[config.mk]
export PLATFORM = ihp-sg13g2
export DESIGN_NAME = modport_ram
export DESIGN_NICKNAME = d
export VERILOG_FILES = /design/src/rtl/modport_ram_pkg.sv /design/src/rtl/modport_ram_array.sv /design/src/rtl/modport_ram.sv
export SDC_FILE = /design/constraint.sdc
export NUM_CORES = 1
export LEC_CHECK = 0
export ABC_AREA = 1
export BUFFER_PORTS_ARGS = -buffer_cell sg13g2_buf_4
export CAP_MARGIN = 25
export CORE_MARGIN = 20
export CORE_UTILIZATION = 35
export CTS_CLUSTER_DIAMETER = 30
export CTS_CLUSTER_SIZE = 4
export DETAILED_ROUTE_END_ITERATION = 8
export GPL_TIMING_DRIVEN = 0
export HOLD_SLACK_MARGIN = 0.08
export SETUP_SLACK_MARGIN = 0.1
export SYNTH_ARGS = -nofsm -noshare
export SYNTH_HDL_FRONTEND = slang
export SYNTH_HIERARCHICAL = 1
export SYNTH_SLANG_ARGS = --single-unit
[constraint.sdc]
create_clock -name clk -period 1.5 [get_ports clk]
set_clock_uncertainty 0.15 [all_clocks]
set_input_delay 0 -clock clk [delete_from_list [all_inputs] [get_ports clk]]
set_output_delay 0 -clock clk [all_outputs]
set_load 0.02 [all_outputs]
[src/rtl/modport_ram_pkg.sv]
// +------------------------------------------------------------------+
// | modport_ram_pkg : shared sizes and word/address types for the RAM |
// | Revision: 1.0                                                     |
// +------------------------------------------------------------------+
`default_nettype none

package modport_ram_pkg;
  localparam int DATA_WIDTH = 8;
  localparam int ADDR_WIDTH = 5;
  localparam int DEPTH      = 2 ** ADDR_WIDTH;

  typedef logic [DATA_WIDTH-1:0] data_t;
  typedef logic [ADDR_WIDTH-1:0] addr_t;
endpackage

`default_nettype wire

[src/rtl/modport_ram_array.sv]
// +------------------------------------------------------------------+
// | modport_ram_array : DEPTH x DATA_WIDTH storage, sync write,        |
// | combinational read, synchronous clear of every word on rst.       |
// | Revision: 1.0                                                     |
// +------------------------------------------------------------------+
`default_nettype none

module modport_ram_array
  import modport_ram_pkg::*;
(
  input  logic  clk,
  input  logic  rst,
  input  logic  we,
  input  addr_t addr,
  input  data_t wdata,
  output data_t rdata
);

  data_t r_mem [DEPTH];

  always_ff @(posedge clk) begin
    if (rst) begin
      for (int i = 0; i < DEPTH; i++) begin
        r_mem[i] <= '0;
      end
    end else if (we) begin
      r_mem[addr] <= wdata;
    end
  end

  // Pre-edge contents: the top registers this, giving read-before-write.
  assign rdata = r_mem[addr];

endmodule

`default_nettype wire

[src/rtl/modport_ram.sv]
// +------------------------------------------------------------------+
// | modport_ram : 32x8 RAM, shared address, registered 1-cycle read.  |
// | Option: MODPORT_RAM_WRITE_FIRST_EN selects write-first bypass.    |
// | Revision: 1.0                                                     |
// +------------------------------------------------------------------+
`default_nettype none

module modport_ram
  import modport_ram_pkg::*;
(
  input  logic                  clk,
  input  logic                  rst,
  input  logic                  wr_en,
  input  logic                  rd_en,
  input  logic [ADDR_WIDTH-1:0] addr,
  input  logic [DATA_WIDTH-1:0] data_in,
  output logic [DATA_WIDTH-1:0] data_out
);

  data_t w_rdata;
  data_t w_rd_next;
  data_t r_data_out;

  modport_ram_array u_array (
    .clk   (clk),
    .rst   (rst),
    .we    (wr_en),
    .addr  (addr),
    .wdata (data_in),
    .rdata (w_rdata)
  );

`ifdef MODPORT_RAM_WRITE_FIRST_EN
  assign w_rd_next = wr_en ? data_in : w_rdata;
`else
  assign w_rd_next = w_rdata;
`endif

  // Output only moves on a read or reset; otherwise it holds.
  always_ff @(posedge clk) begin
    if (rst) begin
      r_data_out <= '0;
    end else if (rd_en) begin
      r_data_out <= w_rd_next;
    end
  end

  assign data_out = r_data_out;

endmodule

`default_nettype wire

* After elaboration in Yosys (flattened, before gate mapping) *
Memory sizes are Yosys's and may differ from the RTL's. A register that Yosys moved wholly into a read port is not among the register bits.
Index checks and enable logic that the tools add are counted.

storage, ports and cells
  memory bits (writable) = 256
  word-level logic and storage cells = 10
  output and inout bits = 8
  memories kept = 1
  register bits = 0

memories
  memory         words  bits a word  read ports  clocked after memory_dff  wr ports  line                     source
  u_array.r_mem  32     8            1           1                         32        modport_ram_array.sv:19  data_t r_mem [DEPTH];

cells by class
  multiplexer cells = 8
  reductions and logical operators = 1

operator list
  cell              number
  $mux W8           1
  $reduce_or A8 Y1  1
  $mux W1           6
  $mux W5           1

* Logic depth before layout (Yosys ltp) *
Gate-level depths: netlist of run 1.

  depth after elaboration = 5
  gate-level depth with buffers = 15
  mapped depth without buffers = 13

* By module *
The synthesis of run 1 kept the hierarchy.

modules (own cells, without submodules)
  module             area an instance (µm²)  seq. area each (µm²)  instances  cells an instance
  modport_ram_array  23445.7                 12541.1               1          1536
  modport_ram        878.2                   391.9                 1          60

* Least setup slack after synthesis of run 1 *
No wires, ideal clock.

  path type = input port to flip-flop
  from = in addr[0]
  to = reg r_data_out[5], in the netlist data_out[5] (read register of u_array.r_mem)
  stages = 15
  arrival time = 0.791 ns
  path buffers = 3
  setup time = 0.118 ns
  data required time = 1.232 ns
  setup slack = 0.441 ns
  cells stage by stage = buf_8 -> nand2_1 -> buf_8 -> buf_2 -> nor2b_1 -> nor2_1 -> nand2_1 -> nand2_1 -> nand2_1 -> nor2_1 -> nand2_1 -> inv_1 -> nand2_1 -> nand2_1 -> nor2b_2

RTL lines
  item             line               source
  start, declared  modport_ram.sv:15  input logic [ADDR_WIDTH-1:0] addr,
  end, declared    modport_ram.sv:22  data_t r_data_out;

==> key figures, run 1 <==
Run status
  – Run status: complete, but fails checks
  – Failing checks: hold timing, fanout limit

Global routing
  – Tot GR Track Use: 8.668%
  – Antenna violations before repair: 0
  – Pin count of the biggest net entering global routing: 17
  – First-pass GRT wire length: approximately 90000 um
  – Vias in the first global route: 11860
  – Remaining Overflow, GRT: 0

Power
  – Psw: 4230 uW
  – VDD IR max: 43.91 mV
  – LEAKAGE: 2.465 uW
  – Combinational share of power: 3.4%
  – Net Sw Frac: 16.86%
  – Clk pwr share: 58.2%
  – Power per cell area: 751.5 nW/um^2
  – Seq pwr share: 38.4%
  – P_int: 20860 uW

Yosys
  – Mean Syn Cell Area: 15.24 sq um
  – Cell Area, Synth: 24320 sq um
  – Dominant cell type by area after synthesis: dfrbpq_1
  – Mapped Cells: 1596
  – Sequential-to-total area share from yosys stat: 53.17%
  – Dominant synthesized flop cell: dfrbpq_1
  – Commonest cells in the synthesized netlist: nand2_1, dfrbpq_1, o21ai_1
  – Yosys warning count: 4
  – Most common cell in the synthesized netlist: nand2_1
  – Flops & latches, synth: 264
  – Top-area cell type share of the netlist area: approximately 53%
  – Cell variety after synth: 24
  – Main area contributors after synthesis: dfrbpq_1, nand2_1, o21ai_1

Drt
  – DRC viols: 0
  – Total number of vias: approximately 12000
  – Drt wl/cell: 28.96 um
  – DRT iter0 DRCs: ~860
  – Router iterations before antenna repair: 5
  – Antenna-violating nets left: 0
  – Vias/cell: 5.636
  – Post-Route WL: 61770 um

STA
  – Max-fanout violation count: 1
  – Min Tclk post-route: 1.361 ns
  – Max_slew headroom: 85.40%
  – Least-Margin Pin Slew: around 0.37 ns
  – Final setup vio count: 0
  – Final period util: 90.72%
  – Final Hold Slack: -0.02130 ns
  – Final max-slew violation count: 0
  – Final Hold Fails: 14
  – Fmax: ~0.73 GHz
  – RSZ-0062 raised after global routing: false

Cells and area
  – Share of layout cells above drive strength 1: 18.42%
  – Fillers: 3921
  – Fin util: between 40% and 50%
  – Fin nets: ~2100
  – Area Growth Syn to Fin: 37.27%
  – # diodes: 0

Setup path
  – Crit end category: flip-flop
  – R2R cell count: 11
  – FF-to-FF setup slack: between 0.2 and 0.25 ns
  – Critical path class: primary input to flip-flop
  – Slowest stage delay, CP: 0.15 ns
  – Most used cell, CP: nand2_1
  – Crit-path max FO: 8
  – Crit path max-delay cell type: buf_2
  – Critical-path cell list: buf_4 -> nand2_1 -> buf_2 -> buf_2 -> buf_4 -> buf_4 -> nor2b_1 -> nor2_1 -> nand2_1 -> nand2_1 -> nand2_1 -> nor2_1 -> nand2_1 -> inv_1 -> nand2_1 -> nand2_1 -> nor2b_2
  – FF-to-FF End: data_out[0]
  – Worst EP arrival: roughly 1.5 ns
  – Req. time, crit path: 1.64 ns
  – RR Startpoint: u_array/r_mem[0][0]
  – Critical path launch point type: primary input

Die
  – Core ar.: 68610 sq um
  – Die Span X: 303.6 um
  – Initial Util: 35.45%
  – Die Ht: 303.6 um
  – Die area: 92190 sq um
  – IO Count: 25
  – Row cnt: just under 70
  – Tap Count: 0

Min path
  – Worst hold start: wr_en
  – Hold-critical path depth: 7
  – Hold Crit Endpoint: u_array/r_mem[0][1]
  – Worst hold path class: primary input to flip-flop

CTS
  – CTS buffer count: 103
  – Sink Count: 264
  – H-tree lvl count: 4
  – Clock latency at the later pin of the worst-skew pair: 0.40 ns
  – Clk slew on worst S/H paths: 0.02 ns
  – CTS root buffer: buf_8
  – Deepest clock path buffer count: 3
  – CTS tree: done

Placement
  – Routability-driven placement congestion ratio: 0.4976
  – Final HPWL DP: 45290 um
  – PortBufs: 20

Run
  – Max-cap violations: 0
[placed cells by master (no fill, tap or decap)]
master and instances:
nand2_1 424, dfrbpq_1 264, tiehi 264, o21ai_1 256, nor2b_1 240, nor2_1 130
buf_16 116, nor2_2 71, buf_1 61, inv_1 59, inv_2 46, buf_4 43
buf_8 30, nand2_2 29, dlygate4sd3_1 22, inv_4 20, buf_2 18, nor2b_2 9
a21oi_1 8, nor3_1 8, nor3_2 7, inv_8 3, nand2b_1 3, inv_16 1
nand3_1 1
[what timing repair did]
| item | in CTS | in global routing |
|---|---|---|
| pin swaps | 0 | 5 |
| setup buffers | 0 | 6 |
| gates resized for setup | 69 | 42 |
| setup endpoints to repair | 64 | 184 |
| hold endpoints to repair | 264 | 85 |
| hold buffers | 22 | 2 |
[area by class of cell]
cell class	instances	area [sq um]	area share (%)
Sequential cell	264	12930	38.73
Clock buffer	113	5104	15.29
Multi-Input combinational cell	1186	10020	30.01
Inverter	79	644.1	1.929
Timing Repair Buffer	112	1501	4.494
Clock inverter	50	317.5	0.9510
Tie cell	264	1916	5.739
Buffer	65	954.4	2.858
[layer usage]
layer	part of all wire [%]	wire length [um]	GRT usage [%]
Metal3	44	27370	14.10
Metal5	0.35	216	0
Metal2	48	29480	20.44
Metal4	7.6	4704	0.8353
[critical path, delay by kind of cell]
family | cells | cell delay, ns
and+or+nand+nor | 11 | 0.79
buffers and inverters | 6 | 0.68
[sequential cells by signal, indices dropped and copies added (netlist names)]
register       cells
u_array/r_mem    256
data_out           8
[worst max path at each step]
stage | start | slack [ns] | end | depth (start not counted)
6_report | addr[1] | 0.14 | data_out[0] | 17
5_1_grt | addr[1] | 0.09 | u_array/r_mem[27][4] | 9
4_1_cts | addr[0] | 0.1 | data_out[6] | 19
3_5_place_dp | addr[0] | -0.90 | data_out[4] | 19
3_3_place_gp | addr[0] | -0.14 | data_out[5] | 16
2_1_floorplan | addr[0] | 0.44 | data_out[5] | 15
[cell families (layout without fill, tap and decap cells)]
| logic type | after synthesis | after routing | share of synthesized area, % |
|---|---|---|---|
| AND/OR/NAND/NOR | 922 | 922 | 30.93 |
| AO/OA/AOI/OAI | 264 | 264 | 9.846 |
| flip-flops | 264 | 264 | 53.17 |
| buffers and inverters | 144 | 419 | 5.997 |
| other | 2 | 264 | 0.05967 |
[power by group through the flow]
| stage | logic [uW] | registers, uW | clock network, uW |
|---|---|---|---|
| detailed placement | 721 | 9710 | 0 |
| floorplan | 414 | 9710 | 0 |
| global placement | 654 | 9710 | 0 |
| finish | 844 | 9650 | 14600 |
| CTS | 791 | 9640 | 14600 |
| global route | 913 | 9650 | 15000 |
[stage by stage]
step / setup TNS, ns / setup slack (ns) / power (uW) / instances / area (sq um)
final: 0 / 0.1391 / 25090 / 2133 / 33390
after global routing: 0 / 0.09336 / 25580 / 2133 / 33390
after CTS: 0 / 0.09735 / 25080 / 2127 / 33070
after detailed placement: -28.73 / -0.9000 / 10430 / 1942 / 26980
after global placement: -0.7960 / -0.1363 / 10360 / 1878 / 26520
after floorplan: 0 / 0.4415 / 10120 / 1858 / 26230
Note: power is estimated with default switching activity, not from simulation.
==> run 2, diff against run 1 <==
--- a/config.mk
+++ b/config.mk
@@ -15,6 +15,7 @@
 export DETAILED_ROUTE_END_ITERATION = 8
 export GPL_TIMING_DRIVEN = 0
 export HOLD_SLACK_MARGIN = 0.08
+export MAX_ROUTING_LAYER = Metal4
 export SETUP_SLACK_MARGIN = 0.1
 export SYNTH_ARGS = -nofsm -noshare
 export SYNTH_HDL_FRONTEND = slang
==> run 2 against run 1 <==
Net effect: the flow still finishes with violations (hold timing, fanout limit); combinational power hardly changed; register-to-register slack improved by 0.04 ns; non-clock buffer count is 3 higher; critical path type unchanged; first-iteration DRC count shrank 3.6%.
==> key figures, run 2 (same netlist as run 1, synthesis figures left out) <==
Placement
  – Final HPWL DP: 45290 um (unchanged)
  – Post-DP Area: 26980 sq um (unchanged)
  – Routability-driven placement congestion ratio: 0.6016 (was 0.4976)
  – Pre-CTS WS: -0.9000 ns (unchanged)
  – PortBufs: 20 (unchanged)

CTS
  – H-tree lvl count: 4 (unchanged)
  – Sink Count: 264 (unchanged)
  – Deepest clock path buffer count: 3 (unchanged)
  – Clk slew on worst S/H paths: 0.02 ns (about the same)
  – Clock latency at the later pin of the worst-skew pair: 0.40 ns (about the same)
  – CTS root buffer: buf_8 (unchanged)
  – CTS buffer count: 103 (unchanged)
  – CTS tree: done (unchanged)

Die
  – Tap Count: 0 (unchanged)
  – Row cnt: 69 (unchanged)
  – Core ar.: 68610 sq um (unchanged)
  – Die Span X: 303.6 um (unchanged)
  – Die Ht: 303.6 um (unchanged)
  – IO Count: 25 (unchanged)
  – Initial Util: 35.45% (unchanged)
  – Die area: 92190 sq um (unchanged)

Drt
  – Antenna-violating nets left: 0 (unchanged)
  – Drt wl/cell: 28.95 um (was 28.96 um)
  – Vias/cell: 5.601 (was 5.636)
  – DRT iter0 DRCs: 825 (was 856)
  – Total number of vias: 11960 (was 12020)
  – Router iterations before antenna repair: 4 (was 5)
  – Post-Route WL: 61840 um (was 61770 um)
  – DRC viols: 0 (unchanged)

Setup path
  – Critical path launch point type: primary input (unchanged)
  – Worst EP arrival: 1.47 ns (was 1.50 ns)
  – Crit end category: flip-flop (unchanged)
  – Critical path class: primary input to flip-flop (unchanged)
  – Crit-path max FO: 8 (unchanged)
  – R2R cell count: 11 (unchanged)
  – Req. time, crit path: 1.61 ns (was 1.64 ns)

STA
  – Final max-slew violation count: 0 (unchanged)
  – Final Hold Slack: -0.01312 ns (was -0.02130 ns)
  – Max-fanout violation count: 1 (unchanged)
  – Least-Margin Pin Slew: 0.3347 ns (was 0.3660 ns)
  – RSZ-0062 raised after global routing: false (unchanged)
  – Min Tclk post-route: 1.363 ns (was 1.361 ns)
  – Final Hold Fails: 10 (was 14)
  – Final setup vio count: 0 (unchanged)
  – Final period util: 90.87% (was 90.72%)
  – Fmax: 0.7336 GHz (was 0.7348 GHz)
  – Max_slew headroom: 86.65% (was 85.40%)
  – Final worst setup slack: 0.1369 ns (was 0.1391 ns)

Cells and area
  – Design area: 33400 sq um (was 33390 sq um)
  – # diodes: 0 (unchanged)
  – Most common cell after layout, fill and taps aside: nand2_1 (unchanged)
  – Fin nets: 2095 (was 2092)
  – Most frequent cells in the layout: nand2_1, dfrbpq_1, tiehi (unchanged)
  – Fin util: 48.68% (was 48.67%)
  – Top reg by flops: u_array/r_mem (unchanged)
  – Max reg flops: 256 (unchanged)
  – Area Growth Syn to Fin: 37.31% (was 37.27%)
  – Share of layout cells above drive strength 1: 18.45% (was 18.42%)

Power
  – VDD IR max: 43.90 mV (was 43.91 mV)
  – Final Total Pwr: 25100 uW (was 25090 uW)
  – LEAKAGE: 2.465 uW (about the same)
  – Power per cell area: 751.4 nW/um^2 (was 751.5 nW/um^2)

Global routing
  – Pin count of the biggest net entering global routing: 17 (unchanged)
  – Antenna violations before repair: 0 (unchanged)
  – Remaining Overflow, GRT: 0 (unchanged)
  – First-pass GRT wire length: 90040 um (was 89900 um)
  – Tot GR Track Use: 11.97% (was 8.668%)
  – Vias in the first global route: 12000 (was 11860)

Run status
  – Run status: complete, but fails checks (unchanged)
  – Failing checks: hold timing, fanout limit (unchanged)

Run
  – Max-cap violations: 0 (unchanged)

Min path
  – Worst hold path class: primary input to flip-flop (unchanged)
  – Hold-critical path depth: 7 (unchanged)
run 2: path summary, 6_finish.rpt:
| kind | startpoint | end | slack [ns] |
|---|---|---|---|
| worst max register to register | u_array/r_mem[3][3] | data_out[3] | 0.25 |
| worst min register to register | u_array/r_mem[16][4] | u_array/r_mem[16][4] | 0.13 |
| worst min-delay path | wr_en | u_array/r_mem[0][1] | -0.01 |
| worst max-delay path | addr[1] | u_array/r_mem[19][5] | 0.14 |
run 2: per-layer routing:
layer	vias to the layer above	GRT usage, %	wire length [um]
Metal1	6013	-	-
Metal2	5511	20.27	29860
Metal3	439	14.08	27490
Metal4	0	1.006	4490
Metal5	-	-	0
run 2: metrics by stage:
stage | setup TNS, ns | cells
2_1_floorplan | 0 | 1858
3_3_place_gp | -0.7960 | 1878
3_5_place_dp | -28.73 | 1942
4_1_cts | 0 | 2127
5_1_grt | 0 | 2136
6_report | 0 | 2136
run 2: area by class of cell:
class | instances | area (sq um)
buffer | 65 | 954.4
clock buffer | 113 | 5104
tie | 264 | 1916
clock inverter | 50 | 317.5
sequential | 264 | 12930
fill | 3918 | 35210
timing repair buffer | 115 | 1508
inverter | 79 | 644.1
multi-input combinational | 1186 | 10020
run 2: where the power goes:
group          switching (uW)  internal, uW  total [uW]
Sequential               18.3          9630        9650
Combinational             566           276         843
Clock                    3650         11000       14600
Total                    4230         20900       25100
run 2: critical path: stages:
cell	delay (ns)
buf_4	0.08
nand2_1	0.07
dlygate4sd3_1	0.39
nand2b_1	0.13
buf_8	0.14
nor2_2	0.07
dlygate4sd3_1	0.40
inv_2	0.09
o21ai_1	0.11
run 2: what timing repair did:
action | in CTS | in global routing
setup endpoints to repair | 64 | 184
endpoints found under the hold margin | 264 | 86
pin swaps | 0 | 5
hold buffers | 22 | 2
setup buffers | 0 | 9
gates resized for setup | 69 | 43
